Note: the PDK is modified. The flow below ran on ASAP7 with modified .lib files, in which the cells' delays, pin capacitances and power were randomly rescaled. The results are therefore not those of the original ASAP7. The other PDK files (.lef, .gds, wire RC) are unchanged.

[src/rtl/div_issue_ctrl.sv]
// div_issue_ctrl: sequences RV32M divide/remainder ops onto an AXI-Stream divider core,
// resolving divide-by-zero and signed overflow locally without a core request.
module div_issue_ctrl #(
    parameter int XLEN = 32
) (
    input  logic              clk,
    input  logic              reset_n,
    input  logic              ex_valid,
    input  logic [2:0]        funct3,
    input  logic [XLEN-1:0]   a,
    input  logic [XLEN-1:0]   b,
    input  logic              flush,
    output logic              stall,
    output logic              wb_valid,
    output logic [XLEN-1:0]   wb_result,
    output logic              div_signed,
    output logic              div_dividend_tvalid,
    output logic              div_divisor_tvalid,
    output logic [XLEN-1:0]   div_dividend_tdata,
    output logic [XLEN-1:0]   div_divisor_tdata,
    input  logic              div_dividend_tready,
    input  logic              div_divisor_tready,
    input  logic              div_dout_tvalid,
    input  logic [2*XLEN-1:0] div_dout_tdata
);

    typedef enum logic [2:0] {IDLE, ISSUE, WAIT, DRAIN, DONE} state_t;
    localparam logic [XLEN-1:0] MIN_INT = {1'b1, {(XLEN-1){1'b0}}};

    state_t          state_q;
    logic [XLEN-1:0] a_q, b_q, res_q;
    logic            rem_q, signed_q, dvd_vld_q, dvs_vld_q;
    logic            capture, b_zero, overflow, dvd_left, dvs_left, hs_done, drain;
    logic [XLEN-1:0] special_res, core_res;

    assign capture     = (state_q == IDLE) && ex_valid && funct3[2] && !flush;
    assign b_zero      = (b == '0);
    assign overflow    = !funct3[0] && (a == MIN_INT) && (b == '1);
    assign special_res = b_zero ? (funct3[1] ? a : '1) : (funct3[1] ? '0 : a);
    assign dvd_left    = dvd_vld_q && !div_dividend_tready;
    assign dvs_left    = dvs_vld_q && !div_divisor_tready;
    assign hs_done     = !dvd_left && !dvs_left;
    assign drain       = flush || (state_q == DRAIN);
    assign core_res    = rem_q ? div_dout_tdata[2*XLEN-1:XLEN] : div_dout_tdata[XLEN-1:0];

    always_ff @(posedge clk or negedge reset_n) begin
        if (!reset_n) begin
            state_q   <= IDLE;
            a_q       <= '0;
            b_q       <= '0;
            res_q     <= '0;
            rem_q     <= 1'b0;
            signed_q  <= 1'b0;
            dvd_vld_q <= 1'b0;
            dvs_vld_q <= 1'b0;
        end else begin
            case (state_q)
                IDLE: if (capture) begin
                    a_q      <= a;
                    b_q      <= b;
                    rem_q    <= funct3[1];
                    signed_q <= !funct3[0];
                    if (b_zero || overflow) begin
                        res_q   <= special_res;
                        state_q <= DONE;
                    end else begin
                        dvd_vld_q <= 1'b1;
                        dvs_vld_q <= 1'b1;
                        state_q   <= ISSUE;
                    end
                end
                // Valids only drop on their own handshake, even when flushed.
                ISSUE, WAIT, DRAIN: begin
                    dvd_vld_q <= dvd_left;
                    dvs_vld_q <= dvs_left;
                    if (hs_done && div_dout_tvalid) begin
                        if (!drain) res_q <= core_res;
                        state_q <= drain ? IDLE : DONE;
                    end else begin
                        state_q <= drain ? DRAIN : (hs_done ? WAIT : ISSUE);
                    end
                end
                default: state_q <= IDLE;
            endcase
        end
    end

    assign stall = capture || (state_q == ISSUE) || (state_q == WAIT)
                 || ((state_q == DRAIN) && ex_valid);
    assign wb_valid            = (state_q == DONE) && !flush;
    assign wb_result           = res_q;
    assign div_signed          = signed_q;
    assign div_dividend_tvalid = dvd_vld_q;
    assign div_divisor_tvalid  = dvs_vld_q;
    assign div_dividend_tdata  = a_q;
    assign div_divisor_tdata   = b_q;

endmodule

[config.mk]
export PLATFORM = asap7
export DESIGN_NAME = div_issue_ctrl
export DESIGN_NICKNAME = d
export VERILOG_FILES = /design/src/rtl/div_issue_ctrl.sv
export SDC_FILE = /design/constraint.sdc
export NUM_CORES = 1
export LEC_CHECK = 0
export BC_NLDM_LIB_FILES = /design/modified/asap7sc7p5t_AO_RVT_FF_nldm_211120.lib /design/modified/asap7sc7p5t_INVBUF_RVT_FF_nldm_220122.lib /design/modified/asap7sc7p5t_OA_RVT_FF_nldm_211120.lib /design/modified/asap7sc7p5t_SIMPLE_RVT_FF_nldm_211120.lib /design/modified/asap7sc7p5t_SEQ_RVT_FF_nldm_220123.lib
export BUFFER_PORTS_ARGS = -buffer_cell BUFx2_ASAP7_75t_R
export CAP_MARGIN = 10
export CORE_MARGIN = 3
export CORE_UTILIZATION = 52
export CORNER = BC
export CTS_BUF_LIST = BUFx16f_ASAP7_75t_R
export DETAILED_ROUTE_END_ITERATION = 12
export PLACE_DENSITY = 0.92
export SYNTH_ARGS = -nofsm -noshare
export SYNTH_HDL_FRONTEND = slang
export SYNTH_SLANG_ARGS = --single-unit
[constraint.sdc]
# times in ps, capacitances in fF
create_clock -name clk -period 160 [get_ports clk]
set_input_delay 16 -clock clk [delete_from_list [all_inputs] [get_ports clk]]
set_output_delay 16 -clock clk [all_outputs]
set_load 10 [all_outputs]
[asap7_excerpts/config.mk]
# Excerpt of asap7/config.mk
# The design's config.mk overrides what is set with ?=.
export DONT_USE_CELLS          = *x1p*_ASAP7* *xp*_ASAP7*
export DONT_USE_CELLS          += SDF* ICG*
export IO_PLACER_H             ?= M4
export IO_PLACER_V             ?= M5
export MIN_ROUTING_LAYER       ?= M2
export MIN_CLK_ROUTING_LAYER   ?= M4
export MAX_ROUTING_LAYER       ?= M7
[asap7_excerpts/tech.lef]
# Excerpt of asap7/lef/asap7_tech_1x_201209.lef
LAYER M2
  TYPE ROUTING ;
  DIRECTION HORIZONTAL ;
  WIDTH 0.018 ;
  PITCH 0.045 0.036 ;
END M2
LAYER M3
  TYPE ROUTING ;
  DIRECTION VERTICAL ;
  PITCH 0.036 ;
  WIDTH 0.018 ;
END M3
LAYER M4
  TYPE ROUTING ;
  DIRECTION HORIZONTAL ;
  PITCH 0.048 ;
  WIDTH 0.024 ;
END M4
LAYER M5
  TYPE ROUTING ;
  DIRECTION VERTICAL ;
  PITCH 0.048 ;
  WIDTH 0.024 ;
END M5
LAYER M6
  TYPE ROUTING ;
  DIRECTION HORIZONTAL ;
  PITCH 0.064 ;
  WIDTH 0.032 ;
END M6
LAYER M7
  TYPE ROUTING ;
  DIRECTION VERTICAL ;
  PITCH 0.064 ;
  WIDTH 0.032 ;
  TYPE ROUTING ;
  DIRECTION VERTICAL ;
END M7
# Excerpt of asap7/lef/asap7sc7p5t_28_R_1x_220121a.lef
SITE asap7sc7p5t
  CLASS CORE ;
  SIZE 0.054 BY 0.270 ;
END asap7sc7p5t
[asap7_excerpts/setRC.tcl]
# Excerpt of asap7/setRC.tcl
# kohm/um and fF/um, for estimates until the routed wires are extracted.
set_layer_rc -layer M2 -resistance 4.62311E-02 -capacitance 1.84542E-01
set_layer_rc -layer M3 -resistance 3.63251E-02 -capacitance 1.53955E-01
set_layer_rc -layer M4 -resistance 2.03083E-02 -capacitance 1.89434E-01
set_layer_rc -layer M5 -resistance 1.93005E-02 -capacitance 1.71593E-01
set_layer_rc -layer M6 -resistance 1.18619E-02 -capacitance 1.76146E-01
set_layer_rc -layer M7 -resistance 1.25311E-02 -capacitance 1.47030E-01
set_wire_rc -signal -resistance 3.23151E-02 -capacitance 1.73323E-01
set_wire_rc -clock -resistance 5.13971E-02 -capacitance 1.44549E-01
[asap7_excerpts/modified/cells.lib]
/* Modified .lib (not the original ASAP7 values) */
/* Excerpt of the modified library that the flow read. Cells: for some kinds of gate, the type with
   the most total area after synthesis (run 1). It also covers part of the worst setup path after
   synthesis (run 1). Delay tables are given for some arcs of that path, cut to the rows and columns
   near its slews and loads. Where several tables fit an arc's edges, the slowest sets its delay;
   tables that set no delay on this path are left out. The other tables are samples, cut to their
   first index points. Units and nominal conditions, the same in each file, are given once. Other
   cells, attributes and tables are omitted. */
/* /design/modified/asap7sc7p5t_AO_RVT_FF_nldm_211120.lib (modified) */
library (asap7sc7p5t_AO_RVT_FF_nldm_211120) {
  delay_model : table_lookup;
  capacitive_load_unit (1,ff);
  leakage_power_unit : "1pW";
  time_unit : "1ps";
  voltage_unit : "1V";
  input_threshold_pct_fall : 50;
  input_threshold_pct_rise : 50;
  nom_voltage : 0.77;
  output_threshold_pct_fall : 50;
  output_threshold_pct_rise : 50;
  slew_lower_threshold_pct_fall : 10;
  slew_lower_threshold_pct_rise : 10;
  slew_upper_threshold_pct_fall : 90;
  slew_upper_threshold_pct_rise : 90;
  lu_table_template (delay_template_7x7_x1) {
    variable_1 : input_net_transition;
    variable_2 : total_output_net_capacitance;
  }
  power_lut_template (power_template_7x7_x1) {
    variable_1 : input_transition_time;
    variable_2 : total_output_net_capacitance;
  }
  cell (AO21x1_ASAP7_75t_R) {
    area : 0.08748;
    leakage_power () {
      value : 52.4897;
    }
    pin (Y) {
      direction : output;
      function : "(A1 * A2) + (B)";
      internal_power () {
        related_pin : "B";
        when : "(!A1 * !A2)";
        rise_power (power_template_7x7_x1) {
          index_1 ("5, 10, 20");
          index_2 ("0.72, 1.44, 2.88");
          values ( \
            "0.0959135, 0.100426, 0.104339", \
            "0.0913081, 0.0950211, 0.0990713", \
            "0.0886116, 0.0919773, 0.0962546" \
          );
        }
      }
    }
    pin (A1) {
      direction : input;
      capacitance : 0.626208;
    }
    pin (A2) {
      direction : input;
      capacitance : 0.640515;
    }
    pin (B) {
      direction : input;
      capacitance : 0.640808;
    }
  }
  cell (AO22x2_ASAP7_75t_R) {
    area : 0.1458;
    pin (Y) {
      direction : output;
      function : "(A1 * A2) + (B1 * B2)";
      timing () {
        related_pin : "A2";
        timing_sense : positive_unate;
        timing_type : combinational;
        when : "(A1 * !B1 * B2)";
        cell_fall (delay_template_7x7_x1) {
          index_1 ("5, 10, 20");
          index_2 ("5.76, 11.52");
          values ( \
            "17.2059, 22.1347", \
            "17.9809, 22.9316", \
            "19.5011, 24.384" \
          );
        }
      }
    }
    pin (A1) {
      direction : input;
      capacitance : 0.578431;
    }
    pin (A2) {
      direction : input;
      capacitance : 0.628667;
    }
    pin (B1) {
      direction : input;
      capacitance : 0.615475;
    }
    pin (B2) {
      direction : input;
      capacitance : 0.655254;
    }
  }
}
/* /design/modified/asap7sc7p5t_INVBUF_RVT_FF_nldm_220122.lib (modified) */
library (asap7sc7p5t_INVBUF_RVT_FF_nldm_211120) {
  lu_table_template (delay_template_7x7_x1) {
    variable_1 : input_net_transition;
    variable_2 : total_output_net_capacitance;
  }
  cell (BUFx2_ASAP7_75t_R) {
    area : 0.0729;
    leakage_power () {
      value : 51.3174;
    }
    pin (Y) {
      direction : output;
      function : "A";
      timing () {
        related_pin : "A";
        timing_sense : positive_unate;
        timing_type : combinational;
        cell_rise (delay_template_7x7_x1) {
          index_1 ("5, 10");
          index_2 ("2.88, 5.76");
          values ( \
            "11.6623, 14.8201", \
            "12.8451, 16.0048" \
          );
        }
      }
    }
    pin (A) {
      direction : input;
      capacitance : 0.542419;
    }
  }
  cell (INVx1_ASAP7_75t_R) {
    area : 0.04374;
    leakage_power () {
      value : 36.204;
    }
    pin (Y) {
      direction : output;
      function : "!A";
    }
    pin (A) {
      direction : input;
      capacitance : 0.758925;
    }
  }
  cell (INVx2_ASAP7_75t_R) {
    area : 0.05832;
    pin (Y) {
      direction : output;
      function : "!A";
      timing () {
        related_pin : "A";
        timing_sense : negative_unate;
        timing_type : combinational;
        cell_rise (delay_template_7x7_x1) {
          index_1 ("10, 20");
          index_2 ("2.88, 5.76");
          values ( \
            "5.11756, 7.39824", \
            "6.75774, 9.50334" \
          );
        }
      }
    }
    pin (A) {
      direction : input;
      capacitance : 1.4657;
    }
  }
}
/* /design/modified/asap7sc7p5t_OA_RVT_FF_nldm_211120.lib (modified) */
library (asap7sc7p5t_OA_RVT_FF_nldm_211120) {
  lu_table_template (delay_template_7x7_x1) {
    variable_1 : input_net_transition;
    variable_2 : total_output_net_capacitance;
  }
  power_lut_template (power_template_7x7_x1) {
    variable_1 : input_transition_time;
    variable_2 : total_output_net_capacitance;
  }
  cell (OA21x2_ASAP7_75t_R) {
    area : 0.10206;
    leakage_power () {
      value : 118.393;
    }
    pin (Y) {
      direction : output;
      function : "(A1 * B) + (A2 * B)";
      timing () {
        related_pin : "A2";
        timing_sense : positive_unate;
        timing_type : combinational;
        cell_rise (delay_template_7x7_x1) {
          index_1 ("10, 20");
          index_2 ("1.44, 2.88");
          values ( \
            "9.12593, 10.5224", \
            "10.6253, 12.0182" \
          );
        }
      }
      internal_power () {
        related_pin : "B";
        when : "(!A1 * A2)";
        rise_power (power_template_7x7_x1) {
          index_1 ("5, 10");
          index_2 ("1.44, 2.88, 5.76");
          values ( \
            "0.141504, 0.148052, 0.15535", \
            "0.137659, 0.143773, 0.151458" \
          );
        }
      }
    }
    pin (A1) {
      direction : input;
      capacitance : 0.469951;
    }
    pin (A2) {
      direction : input;
      capacitance : 0.492852;
    }
    pin (B) {
      direction : input;
      capacitance : 0.483604;
    }
  }
}
/* /design/modified/asap7sc7p5t_SIMPLE_RVT_FF_nldm_211120.lib (modified) */
library (asap7sc7p5t_SIMPLE_RVT_FF_nldm_250407) {
  lu_table_template (delay_template_7x7) {
    variable_1 : input_net_transition;
    variable_2 : total_output_net_capacitance;
  }
  cell (AND3x1_ASAP7_75t_R) {
    area : 0.08748;
    cell_leakage_power : 53.5203;
    leakage_power () {
      value : 53.5203;
    }
    pin (Y) {
      direction : output;
      function : "(A * B * C)";
      timing () {
        related_pin : "A";
        timing_sense : positive_unate;
        timing_type : combinational;
        cell_rise (delay_template_7x7) {
          index_1 ("5, 10, 20");
          index_2 ("0.72, 1.44, 2.88");
          values ( \
            "9.78098, 11.3706, 14.0851", \
            "10.5607, 12.1416, 14.8518", \
            "12.1064, 13.6955, 16.4143" \
          );
        }
      }
    }
    pin (A) {
      direction : input;
      capacitance : 0.718654;
    }
    pin (B) {
      direction : input;
      capacitance : 0.673692;
    }
    pin (C) {
      direction : input;
      capacitance : 0.709959;
    }
  }
  cell (NAND2x1_ASAP7_75t_R) {
    area : 0.08748;
    cell_leakage_power : 54.0369;
    leakage_power () {
      value : 54.0369;
    }
    pin (Y) {
      direction : output;
      function : "(!A) + (!B)";
      timing () {
        related_pin : "A";
        timing_sense : negative_unate;
        timing_type : combinational;
        cell_rise (delay_template_7x7) {
          index_1 ("5, 10, 20");
          index_2 ("0.72, 1.44");
          values ( \
            "4.88561, 6.14704", \
            "5.91821, 7.18717", \
            "7.74541, 9.25527" \
          );
        }
      }
    }
    pin (A) {
      direction : input;
      capacitance : 1.03582;
    }
    pin (B) {
      direction : input;
      capacitance : 1.03733;
    }
  }
  cell (NOR2x1_ASAP7_75t_R) {
    area : 0.08748;
    cell_leakage_power : 39.9094;
    leakage_power () {
      value : 39.9094;
    }
    pin (Y) {
      direction : output;
      function : "(!A * !B)";
      timing () {
        related_pin : "A";
        timing_sense : negative_unate;
        timing_type : combinational;
        cell_rise (delay_template_7x7) {
          index_1 ("5, 10");
          index_2 ("0.72, 1.44, 2.88");
          values ( \
            "3.84408, 4.91434, 7.00762", \
            "4.53456, 5.63898, 7.74273" \
          );
        }
      }
    }
    pin (A) {
      direction : input;
      capacitance : 1.08944;
    }
    pin (B) {
      direction : input;
      capacitance : 1.10419;
    }
  }
  cell (OR4x1_ASAP7_75t_R) {
    area : 0.10206;
    cell_leakage_power : 53.9492;
    leakage_power () {
      value : 53.9492;
    }
    pin (Y) {
      direction : output;
      function : "(A) + (B) + (C) + (D)";
      timing () {
        related_pin : "D";
        timing_sense : positive_unate;
        timing_type : combinational;
        cell_fall (delay_template_7x7) {
          index_1 ("5, 10");
          index_2 ("0.72, 1.44");
          values ( \
            "14.7769, 16.446", \
            "15.238, 16.9058" \
          );
        }
      }
    }
    pin (A) {
      direction : input;
      capacitance : 0.650361;
    }
    pin (B) {
      direction : input;
      capacitance : 0.607509;
    }
    pin (C) {
      direction : input;
      capacitance : 0.606211;
    }
    pin (D) {
      direction : input;
      capacitance : 0.624139;
    }
  }
  cell (TIEHIx1_ASAP7_75t_R) {
    area : 0.04374;
    cell_leakage_power : 0.605392;
    leakage_power () {
      value : 0.605392;
    }
    pin (H) {
      direction : output;
      function : "1";
    }
  }
}
/* /design/modified/asap7sc7p5t_SEQ_RVT_FF_nldm_220123.lib (modified) */
library (asap7sc7p5t_SEQ_RVT_FF_nldm_220123) {
  lu_table_template (delay_template_7x7) {
    variable_1 : input_net_transition;
    variable_2 : total_output_net_capacitance;
  }
  power_lut_template (passive_power_template_7x1) {
    variable_1 : input_transition_time;
  }
  cell (DFFASRHQNx1_ASAP7_75t_R) {
    area : 0.37908;
    leakage_power () {
      value : 123.936;
    }
    pin (QN) {
      direction : output;
      function : "IQN";
      timing () {
        related_pin : "CLK";
        timing_sense : non_unate;
        timing_type : rising_edge;
        cell_rise (delay_template_7x7) {
          index_1 ("5, 10, 20");
          index_2 ("0.72, 1.44, 2.88");
          values ( \
            "22.5358, 24.6902, 28.2463", \
            "23.46, 25.6206, 29.1784", \
            "25.1117, 27.2726, 30.8301" \
          );
        }
      }
    }
    pin (CLK) {
      direction : input;
      capacitance : 0.573593;
      internal_power () {
        when : "(!D * !RESETN * !SETN * !QN)";
        rise_power (passive_power_template_7x1) {
          index_1 ("5, 10, 20");
          values ( \
            "0.35457, 0.34944, 0.34447" \
          );
        }
      }
    }
    pin (D) {
      direction : input;
      capacitance : 0.710709;
    }
    pin (RESETN) {
      direction : input;
      capacitance : 0.915316;
    }
    pin (SETN) {
      direction : input;
      capacitance : 1.32748;
    }
    ff (IQN,IQNN) {
      clear : "!SETN";
      clocked_on : "CLK";
      next_state : "!D";
      preset : "!RESETN";
    }
  }
}
(results with the modified .lib)
## Cells and area after synthesis (run 1), for the excerpt's cell types

Instances and area:

| library cell | number | area of all instances (um^2) |
|---|---|---|
| DFFASRHQNx1 | 103 | 39.045 |
| AO21x1 | 136 | 11.897 |
| OA21x2 | 67 | 6.838 |
| AND3x1 | 68 | 5.949 |
| INVx1 | 110 | 4.811 |
| BUFx2 | 47 | 3.426 |
| OR4x1 | 17 | 1.735 |
| NAND2x1 | 10 | 0.875 |
| NOR2x1 | 10 | 0.875 |
| AO22x2 | 1 | 0.146 |
| INVx2 | 1 | 0.058 |
| TIEHIx1 | 1 | 0.044 |
| other types (11) | 90 | 10.264 |
| total | 661 | 85.964 |

## Slew, load and delay along the worst setup path after synthesis (run 1)

No wires, ideal clock.

| start of the path | value |
|---|---|
| path type | in2reg |
| input arrival | 16.0 ps |

Arc by arc:

| library cell | pins | transitions | input slew (ps) | fanout | load capacitance (fF) | cell delay (ps) | arrival at the output (ps) |
|---|---|---|---|---|---|---|---|
| OR4x1 | D->Y | fall->fall | 0.0 | 1 | 0.56 | 13.9 | 29.9 |
| OR5x1 | E->Y | fall->fall | 5.3 | 1 | 0.64 | 18.1 | 48.0 |
| OR3x1 | C->Y | fall->fall | 6.3 | 2 | 1.21 | 12.6 | 60.6 |
| OR4x1 | C->Y | fall->fall | 6.4 | 2 | 1.27 | 15.9 | 76.6 |
| AO22x2 | A2->Y | fall->fall | 7.4 | 6 | 6.29 | 18.0 | 94.6 |
| INVx2 | A->Y | fall->rise | 13.6 | 6 | 3.22 | 6.0 | 100.6 |
| BUFx2 | A->Y | rise->rise | 7.6 | 10 | 4.93 | 14.5 | 115.1 |
| OA21x2 | A2->Y | rise->rise | 13.5 | 1 | 0.71 | 8.9 | 124.1 |

| at the end point | value |
|---|---|
| data arrival time | 124.1 ps |
| required time | 151.2 ps |
| slack | 27.1 ps |

(results with the modified .lib)
==> reports/metrics.yaml, run 1 <==
outcome:
  outcome: "finished, final reports clean"
clock_network:
  clock_latency_ps: 30
  htree_num_levels: 3
  ctsRootBufferMaster: "BUFx16f"
  cts_buffer_depth: 2
  cts.reportedPaths.clkPinSlew_ps: 13
  cts_num_sinks: 103
  postCtsSetupRepairBufs: 0
  cts_tree: "done"
  cts_buffers: 9
worst_hold_path:
  min_path_type: "primary input to flop"
  hp-start: "b[1]"
worst_setup_path:
  slowest_stage: "DFFASRHQNx1"
  crit_end: "stall"
  path_cells: "NAND2x1 -> AND2x2 -> AO21x1 -> BUFx2"
  reg2reg_to: "wb_result[14]$_DFFE_PN0P_"
  crit_fanout: 25
  crit_path_max_incr_delay_ps: 32
  reg2reg_depth: 7
  critPathLaunchType: "flop"
  worstPathArrival_ps: 137
  timing.rr.start: "state_q[2]$_DFFE_PN0P_"
  worstSetupStartpoint: "state_q[0]$_DFFE_PN0P_"
  crit_type: "flop to output pin"
  r2r_slack_ps: 22
  critPathCaptureType: "output pin"
  cp.required_ps: 144
drt:
  vias_per_cell: 7.300
  route.vias.total: 7891
  wl_m4_um: 537
  first_pass_iters: 4
  wl_per_cell_um: 2.682
  routed_wl_um: 2899
  wl_m2_um: 811
  ant_nets: 0
  wl_m3_um: 1254
  first_iter_violations: 275
  drcViolationCount: 0
cells_and_area:
  final_core_util_pct: 70.93
  drive_gt1_share_pct: 38.62
  multi_input_area_um2: 38.05
  nNetsFinal: 1122
  layout_commonest_cell: "BUFx2"
  layout.cells.most_common_list: "BUFx2, AO21x1, INVx1"
  nFillCells: 866
  seq_area_um2: 39.05
  synthToLayoutAreaGrowth_pct: 31.16
  n_antenna_cell: 0
synth:
  synth_comb_area_leader: "compound AO/OA/AOI/OAI gates"
  synth_adder_area_share_pct: 0
  yosys.area_share.xor_xnor_pct: 0
  synth_compound_area_share_pct: 27.97
  syn_area_um2: 85.96
  synth_cell_type_count: 23
  ys.warnings.count: 1
  seq_area_frac_synth_pct: 45.42
  syn_avg_cell_area_um2: 0.1301
  synth_seq_cells: 103
  synthSimpleGateAreaFrac_pct: 16.30
  netlist_instances: 661
sta:
  setup_tns_ps: 0
  setup_viol: 0
  slew_headroom_pct: 75.26
  hold_violations: 0
  final.min_clock_period_ps: 152.6
  slew_violations: 0
  finalClockSkew_ps: 3.351
  rsz0062_at_grt: "no"
  worst_pin_slew_ps: 79.15
  fmax_ghz: 6.554
  min_period_over_period_pct: 95.36
floorplan:
  dieHeight_um: 18.86
  io_pins: 239
  die_area_um2: 355.6
  fp.dieW_um: 18.86
  start_util_pct: 54.08
  placementRows: 46
  fp.coreArea_um2: 159.0
pwr:
  vdd_drop_max_uv: 13950
  combPwrFrac_pct: 59.1
  power_leakage_uw: 0.03854
  switching_share_pct: 53.67
  pwr-share-seq_pct: 28.3
  power.density_mw_per_mm2: 62280
  p_switching_uw: 3769
  power_frac_clock_pct: 12.6
  intPower_uw: 3253
global_route:
  grt_pass1_vias: 7037
  grt_usage_pct: 9.517
  grt_first_pass_wirelength_um: 4217
  grt_max_degree: 66
  grt_overflow_total: 0
run:
  cap_violations: 0
placed_design:
  io_buffers: 238
  gp_congestion: 0.6078
  hpwl_um: 2287
logic make-up (layout without fill, tap and decap cells):
| group | Yosys count | after routing |
|---|---|---|
| other cells | 1 | 103 |
| flops | 103 | 103 |
| buf+inv | 162 | 388 |
| compound gates | 240 | 240 |
| simple gates | 155 | 155 |
cells in the mapped netlist (all sizes together):
library cell  count  area share (%)
AND2             34             3.5
AND3             68             6.9
AND4              6            0.71
AND5              2            0.27
AO21            136              14
AO22              1            0.17
AO221            32             5.4
AOI21             2            0.27
BUF              51             4.6
DFFASRHQN       103              45
INV             111             5.7
NAND2            10             1.0
NOR2             10             1.0
OA21             67             8.0
OA211             1            0.14
OA22              1            0.17
OR3               6            0.61
OR4              17             2.0
OR5               2            0.27
TIEHI             1           0.051
layout make-up:
type                       instances  share of cell area (%)
multi-input combinational        395                   33.75
inverter                         111                   4.319
tie                              103                   3.996
clock inverter                     7                  0.9828
timing repair buffer             261                   17.38
clock buffer                       9                   2.560
sequential                       103                   34.63
tap                               92                   2.379
how the worst min path moves through the flow:
stage                                             end  depth (start not counted)
floorplan           div_dividend_tdata[0]$_DFFE_PN0P_                          0
global placement    div_divisor_tdata[13]$_DFFE_PN0P_                          1
detailed placement  div_divisor_tdata[13]$_DFFE_PN0P_                          1
CTS                  div_divisor_tdata[1]$_DFFE_PN0P_                          3
global route         div_divisor_tdata[0]$_DFFE_PN0P_                          3
finish               div_divisor_tdata[1]$_DFFE_PN0P_                          3
per-stage QoR:
stage / std cells / setup slack [ps] / hold WS (ps) / area (um2) / total power [uW]
floorplan: 763 / 27.11 / 5.689 / 90.43 / 5351
global placement: 1061 / 8.836 / 26.25 / 108.5 / 6133
detailed placement: 1061 / 6.604 / 26.83 / 108.5 / 6162
CTS: 1081 / 3.557 / 0.0001561 / 112.7 / 7047
global route: 1081 / 1.741 / 0.5896 / 112.7 / 7221
finish: 1081 / 7.428 / 0.9085 / 112.7 / 7022
sequential cells by signal, indices dropped and copies added, names as in the netlist:
register / cells
div_divisor_tvalid: 1
div_divisor_tdata: 32
rem_q: 1
div_signed: 1
state_q: 3
div_dividend_tdata: 32
div_dividend_tvalid: 1
wb_result: 32
critical path, delay by kind of cell, from the launching register on:
family | cells | cell delay [ps]
compound gates | 1 | 13
buf+inv | 1 | 18
flops | 1 | 32
simple gates | 2 | 40
routing by layer:
layer  global-route usage [%]  part of all wire [%]  vias up
M1                          -                     -     2805
M2                      17.62                    28     4102
M3                      17.33                    43      811
M4                      6.092                    19      159
M5                      6.003                   9.9        8
M6                          0                     0        6
M7                     0.2670                  0.31        -
power by group through the flow:
stage               registers [uW]  logic [uW]  clock network (uW)
floorplan                     1980        3370                   0
global route                  2010        4300                 919
finish                        1990        4150                 887
CTS                           1990        4170                 890
global placement              2000        4140                   0
detailed placement            2010        4160                   0
what timing repair did:
| action | in CTS | in global routing |
|---|---|---|
| hold endpoints to repair | 14 | 0 |
| resized for setup | 0 | 0 |
| hold buffers | 4 | 0 |
No activity file was read; power rests on OpenSTA's default activity.
==> inputs of run 2 (changes only) <==
--- a/config.mk
+++ b/config.mk
@@ -9,11 +9,12 @@
 export BUFFER_PORTS_ARGS = -buffer_cell BUFx2_ASAP7_75t_R
 export CAP_MARGIN = 10
 export CORE_MARGIN = 3
-export CORE_UTILIZATION = 52
+export CORE_UTILIZATION = 50
 export CORNER = BC
 export CTS_BUF_LIST = BUFx16f_ASAP7_75t_R
 export DETAILED_ROUTE_END_ITERATION = 12
-export PLACE_DENSITY = 0.92
+export PLACE_DENSITY = 0.89
+export SETUP_SLACK_MARGIN = 2.0
 export SYNTH_ARGS = -nofsm -noshare
 export SYNTH_HDL_FRONTEND = slang
 export SYNTH_SLANG_ARGS = --single-unit
(results with the modified .lib)
==> reports/metrics.yaml, run 2 (synthesis results as in run 1) <==
drt:
  drcViolationCount: 0  # unchanged
  vias_per_cell: 7.304  # about the same
  ant_nets: 0  # unchanged
  first_pass_iters: 4  # unchanged
  route.vias.total: 7896  # +0.063%
  first_iter_violations: 221  # -20%
  routed_wl_um: 2927  # +0.97%
  wl_per_cell_um: 2.708  # +0.97%
clock_network:
  cts_num_sinks: 103  # unchanged
  cts_tree: "done"
  cts.reportedPaths.clkPinSlew_ps: 10  # -3 ps
  htree_num_levels: 3  # unchanged
  cts_buffers: 9  # unchanged
  clock_latency_ps: 30  # about the same
  ctsRootBufferMaster: "BUFx16f"
  cts_buffer_depth: 2  # unchanged
global_route:
  grt_pass1_vias: 7136  # +1.4%
  grt_usage_pct: 9.307  # -0.21 points
  grt_max_degree: 66  # unchanged
  grt_overflow_total: 0  # unchanged
  grt_first_pass_wirelength_um: 4187  # -0.71%
sta:
  worst_pin_slew_ps: 108.8  # +29.69 ps
  slew_violations: 0  # unchanged
  setup_viol: 0  # unchanged
  min_period_over_period_pct: 92.65  # -2.7 points
  final.min_clock_period_ps: 148.2  # -4.330 ps
  hold_violations: 0  # unchanged
  finalClockSkew_ps: 3.050  # -0.3008 ps
  setup_tns_ps: 0  # unchanged
  fmax_ghz: 6.746  # +2.9%
  slew_headroom_pct: 65.99  # -9.3 points
  setup_ws_ps: 11.76  # +4.330 ps
  rsz0062_at_grt: "no"
cells_and_area:
  n_antenna_cell: 0  # unchanged
  drive_gt1_share_pct: 38.30  # -0.33 points
  layout_commonest_cell: "BUFx2"
  layout.cells.most_common_list: "BUFx2, AO21x1, INVx1"
  stdcell_count: 1081  # unchanged
  nNetsFinal: 1120  # -0.18%
  synthToLayoutAreaGrowth_pct: 30.55
worst_hold_path:
  hold_end: "div_divisor_tdata[6]$_DFFE_PN0P_"
  hp-start: "b[6]"
  hold-path-cell-count: 3  # unchanged
  min_path_type: "primary input to flop"
placed_design:
  gp_congestion: 0.6066  # -0.20%
  io_buffers: 238  # unchanged
  dpl.cell_count: 1064  # +0.28%
  post-place-ws_ps: 8.967  # +2.363 ps
  hpwl_um: 2325  # +1.7%
floorplan:
  dieHeight_um: 19.11  # +1.4%
  die_area_um2: 365.3  # +2.7%
  placementRows: 47  # +2.2%
  fp.dieW_um: 19.11  # +1.4%
  start_util_pct: 51.84  # -2.2 points
  io_pins: 239  # unchanged
  fp.coreArea_um2: 165.8  # +4.3%
pwr:
  switching_share_pct: 53.29  # -0.38 points
  intPower_uw: 3243  # -0.31%
  p_switching_uw: 3700  # -1.8%
  power.density_mw_per_mm2: 61870  # -0.66%
  combPwrFrac_pct: 60.1  # +1.0 points
  power_leakage_uw: 0.03818  # -0.93%
  pwr-share-seq_pct: 28.7  # +0.4 points
  power_frac_clock_pct: 11.2  # -1.4 points
  vdd_drop_max_uv: 14970  # +7.3%
worst_setup_path:
  critPathCaptureType: "output pin"
  critPathLaunchType: "flop"
  crit_fanout: 8  # -68%
  crit_type: "flop to output pin"
  reg2reg_depth: 4  # -3
  r2r_slack_ps: 18  # -4 ps
  timing.rr.start: "state_q[2]$_DFFE_PN0P_"
  reg2reg_to: "div_dividend_tdata[2]$_DFFE_PN0P_"
  cp.required_ps: 144  # about the same
  worstPathArrival_ps: 132  # -4 ps
outcome:
  outcome: "finished, final reports clean"
run:
  cap_violations: 0  # unchanged
==> run 2: power by group through the flow <==
stage	clock, uW	combinational, uW	sequential [uW]
2_1_floorplan	0	3370	1980
3_3_place_gp	0	4160	2000
3_5_place_dp	0	4180	2010
4_1_cts	778	4190	1990
5_1_grt	809	4320	2010
6_report	779	4170	1990
==> run 2: area by class of cell <==
cell class	instances	area (um2)
well taps	94	2.741
tie cells	103	4.505
multi-input cells	395	38.11
clock inverters	7	0.4228
clock buffers	9	2.887
flip-flops and latches	103	39.05
inverters	111	4.870
fillers	902	53.61
repair buffers	259	19.64
==> run 2: stage by stage <==
stage | power [uW] | util (%) | hold slack, ps | instance area [um2]
after floorplan | 5351 | - | 5.689 | 90.43
after global placement | 6153 | 65.60 | 27.56 | 108.8
after detailed placement | 6187 | 65.60 | 27.58 | 108.8
after CTS | 6963 | 67.64 | 1.240 | 112.2
after global routing | 7140 | 67.67 | 1.526 | 112.2
final | 6943 | 67.67 | 2.474 | 112.2
==> run 2: worst max-delay path: stages, from the launching register on <==
cell	delay, ps
DFFASRHQNx1	38
AND3x1	22
AND2x2	13
AO21x1	7
BUFx2	19
==> run 2: per-layer routing <==
metal  part of all wire [%]  global-route usage, %  routed length, um  up-vias
M5                       10                  5.760                300        2
M3                       42                  16.42               1221      778
M1                        -                      -                  -     2801
M7                        0                      0                  0        -
M6                        0                      0                  0        0
M2                       29                  17.67                835     4152
M4                       19                  6.489                569      163
==> run 2: how the worst max path moves through the flow <==
stage	start	to	cells after the start	slack, ps
after global routing	state_q[2]$_DFFE_PN0P_	stall	4	8
final	state_q[2]$_DFFE_PN0P_	stall	4	12
after CTS	state_q[0]$_DFFE_PN0P_	stall	4	3
after detailed placement	a[30]	wb_result[15]$_DFFE_PN0P_	8	9
after global placement	a[19]	wb_result[7]$_DFFE_PN0P_	8	11
after floorplan	a[19]	wb_result[0]$_DFFE_PN0P_	8	27
==> run 2: repair_timing <==
item                       CTS  global route
hold endpoints to repair     1             0
gates resized for setup      0             1
setup endpoints to repair    0             1
setup buffers                0             0
hold buffers                 1             0
==> inputs of run 3 (changes only) <==
--- a/config.mk
+++ b/config.mk
@@ -8,7 +8,7 @@
 export BC_NLDM_LIB_FILES = /design/modified/asap7sc7p5t_AO_RVT_FF_nldm_211120.lib /design/modified/asap7sc7p5t_INVBUF_RVT_FF_nldm_220122.lib /design/modified/asap7sc7p5t_OA_RVT_FF_nldm_211120.lib /design/modified/asap7sc7p5t_SIMPLE_RVT_FF_nldm_211120.lib /design/modified/asap7sc7p5t_SEQ_RVT_FF_nldm_220123.lib
 export BUFFER_PORTS_ARGS = -buffer_cell BUFx2_ASAP7_75t_R
 export CAP_MARGIN = 10
-export CORE_MARGIN = 3
+export CORE_MARGIN = 1.2
 export CORE_UTILIZATION = 50
 export CORNER = BC
 export CTS_BUF_LIST = BUFx16f_ASAP7_75t_R
(results with the modified .lib)
==> reports/metrics.yaml, run 3 (synthesis results as in run 1) <==
clock_network:
  ctsRootBufferMaster: "BUFx16f"
  cts_num_sinks: 103  # unchanged
  cts_resized: 0  # unchanged
  cts_buffer_depth: 2  # unchanged
  cts.reportedPaths.clkPinSlew_ps: 10  # about the same
  cts_buffers: 9  # unchanged
  clock_latency_ps: 29  # about the same
  htree_num_levels: 3  # unchanged
  cts_tree: "done"
drt:
  routed_wl_um: 2478  # -15%
  first_pass_iters: 4  # unchanged
  vias_per_cell: 7.190  # -1.6%
  wl_m3_um: 1171  # -4.1%
  first_iter_violations: 206  # -6.8%
  route.vias.total: 7780  # -1.5%
  wl_per_cell_um: 2.290  # -15%
  wl_m4_um: 372  # -35%
  drcViolationCount: 0  # unchanged
  wl_m2_um: 793  # -5.0%
  ant_nets: 0  # unchanged
worst_setup_path:
  crit_type: "flop to output pin"
  timing.rr.start: "state_q[2]$_DFFE_PN0P_"
  crit_fanout: 24  # +16
  reg2reg_to: "div_dividend_tdata[26]$_DFFE_PN0P_"
  r2r_slack_ps: 21  # +2 ps
  critPathCaptureType: "output pin"
  cp.required_ps: 144  # about the same
  critPathLaunchType: "flop"
  reg2reg_depth: 4  # unchanged
  worstPathArrival_ps: 135  # +3 ps
floorplan:
  dieHeight_um: 15.51  # -19%
  fp.coreArea_um2: 169.4  # +2.1%
  io_pins: 239  # unchanged
  die_area_um2: 240.6  # -34%
  fp.dieW_um: 15.51  # -19%
  placementRows: 48  # +2.1%
  start_util_pct: 50.76  # -1.1 points
cells_and_area:
  drive_gt1_share_pct: 38.24  # -0.063 points
  nNetsFinal: 1120  # unchanged
  n_antenna_cell: 0  # unchanged
  seq_area_um2: 39.05  # unchanged
  synthToLayoutAreaGrowth_pct: 30.24
  final_core_util_pct: 66.11  # -1.6 points
  layout_commonest_cell: "BUFx2"
  stdcell_count: 1082  # +0.093%
  nFillCells: 974  # +8.0%
  multi_input_area_um2: 38.05  # -0.15%
  layout.cells.most_common_list: "BUFx2, AO21x1, INVx1"
placed_design:
  io_buffers: 238  # unchanged
  gp_congestion: 0.6152  # +1.4%
  hpwl_um: 1869  # -20%
  dpl.cell_count: 1064  # unchanged
pwr:
  power_leakage_uw: 0.03788  # -0.79%
  intPower_uw: 3234  # -0.28%
  p_switching_uw: 3653  # -1.3%
  pwr-share-seq_pct: 28.9  # +0.2 points
  combPwrFrac_pct: 59.9  # -0.2 points
  switching_share_pct: 53.04  # -0.25 points
  vdd_drop_max_uv: 13050  # -13%
  power.density_mw_per_mm2: 61510  # -0.58%
  power_frac_clock_pct: 11.1  # about the same
sta:
  slew_violations: 0  # unchanged
  slew_headroom_pct: 59.95  # -6.0 points
  setup_tns_ps: 0  # unchanged
  min_period_over_period_pct: 94.30  # +1.7 points
  rsz0062_at_grt: "no"
  finalClockSkew_ps: 2.896  # -0.1538 ps
  hold_violations: 0  # unchanged
  worst_pin_slew_ps: 128.2  # +19.32 ps
  setup_viol: 0  # unchanged
  fmax_ghz: 6.628  # -1.8%
  final.min_clock_period_ps: 150.9  # +2.641 ps
worst_hold_path:
  hold-path-cell-count: 3  # unchanged
  hp-start: "b[9]"
  min_path_type: "primary input to flop"
  hold_end: "div_divisor_tdata[9]$_DFFE_PN0P_"
global_route:
  grt_usage_pct: 12.16  # +2.9 points
  grt_pass1_vias: 6953  # -2.6%
  grt_max_degree: 66  # unchanged
  grt_first_pass_wirelength_um: 3710  # -11%
  grt_overflow_total: 0  # unchanged
outcome:
  outcome: "finished, final reports clean"
run:
  cap_violations: 0  # unchanged
==> run 3: cell count changes in the layout (fill, tap and decap cells not counted), sizes merged <==
cell | previous run | this run
INV | 118 | 117
==> run 3: power by group through the flow <==
stage,Combinational [uW],Clock [uW],Sequential [uW]
2_1_floorplan,3370,0,1980
4_1_cts,4130,771,1990
6_report,4130,767,1990
3_5_place_dp,4120,0,2010
3_3_place_gp,4090,0,2000
5_1_grt,4250,799,2010
==> run 3: repair_timing <==
item,4_1_cts,5_1_grt
hold endpoints to repair,5,0
setup endpoints to repair,0,0
setup buffers,0,0
hold buffers,3,0
==> run 3: how the worst max path moves through the flow <==
stage	cells after the start	end	slack [ps]	from
global placement	9	wb_result[15]$_DFFE_PN0P_	10	a[19]
finish	4	stall	9	state_q[0]$_DFFE_PN0P_
floorplan	8	wb_result[0]$_DFFE_PN0P_	27	a[19]
detailed placement	9	wb_result[4]$_DFFE_PN0P_	8	a[19]
CTS	4	stall	7	state_q[0]$_DFFE_PN0P_
global route	4	stall	5	state_q[0]$_DFFE_PN0P_
==> run 3: worst max-delay path: stages (launching register included) <==
cell and delay [ps]:
DFFASRHQNx1 32, NAND2x1 17, AND2x2 22, AO21x1 12
BUFx2 19
==> run 3: cell type report <==
| type | count | share of cell area (%) |
|---|---|---|
| sequential | 103 | 34.87 |
| multi-input combinational | 395 | 33.99 |
| timing repair buffer | 259 | 17.36 |
| inverter | 111 | 4.350 |
| tie | 103 | 4.024 |
| clock buffer | 9 | 2.578 |
| tap | 96 | 2.500 |
| clock inverter | 6 | 0.3256 |
==> run 3: through the flow <==
step                setup WS [ps]  instance area, um2  hold WS, ps  total power, uW
floorplan                   27.11               90.43        5.689             5351
global placement            9.693               108.5        21.75             6091
detailed placement          7.829               108.5        21.90             6123
CTS                         7.267               112.0        1.647             6891
global route                4.657               112.0        1.667             7060
finish                      9.117               112.0        2.721             6887
==> run 3: metal layers <==
metal | up-vias | track usage (%) | part of all wire, %
M1 | 2800 | - | -
M2 | 4079 | 27.08 | 32
M3 | 735 | 23.84 | 47
M4 | 166 | 4.012 | 15
M5 | 0 | 4.734 | 5.7
M6 | 0 | 0 | 0
M7 | - | 0 | 0
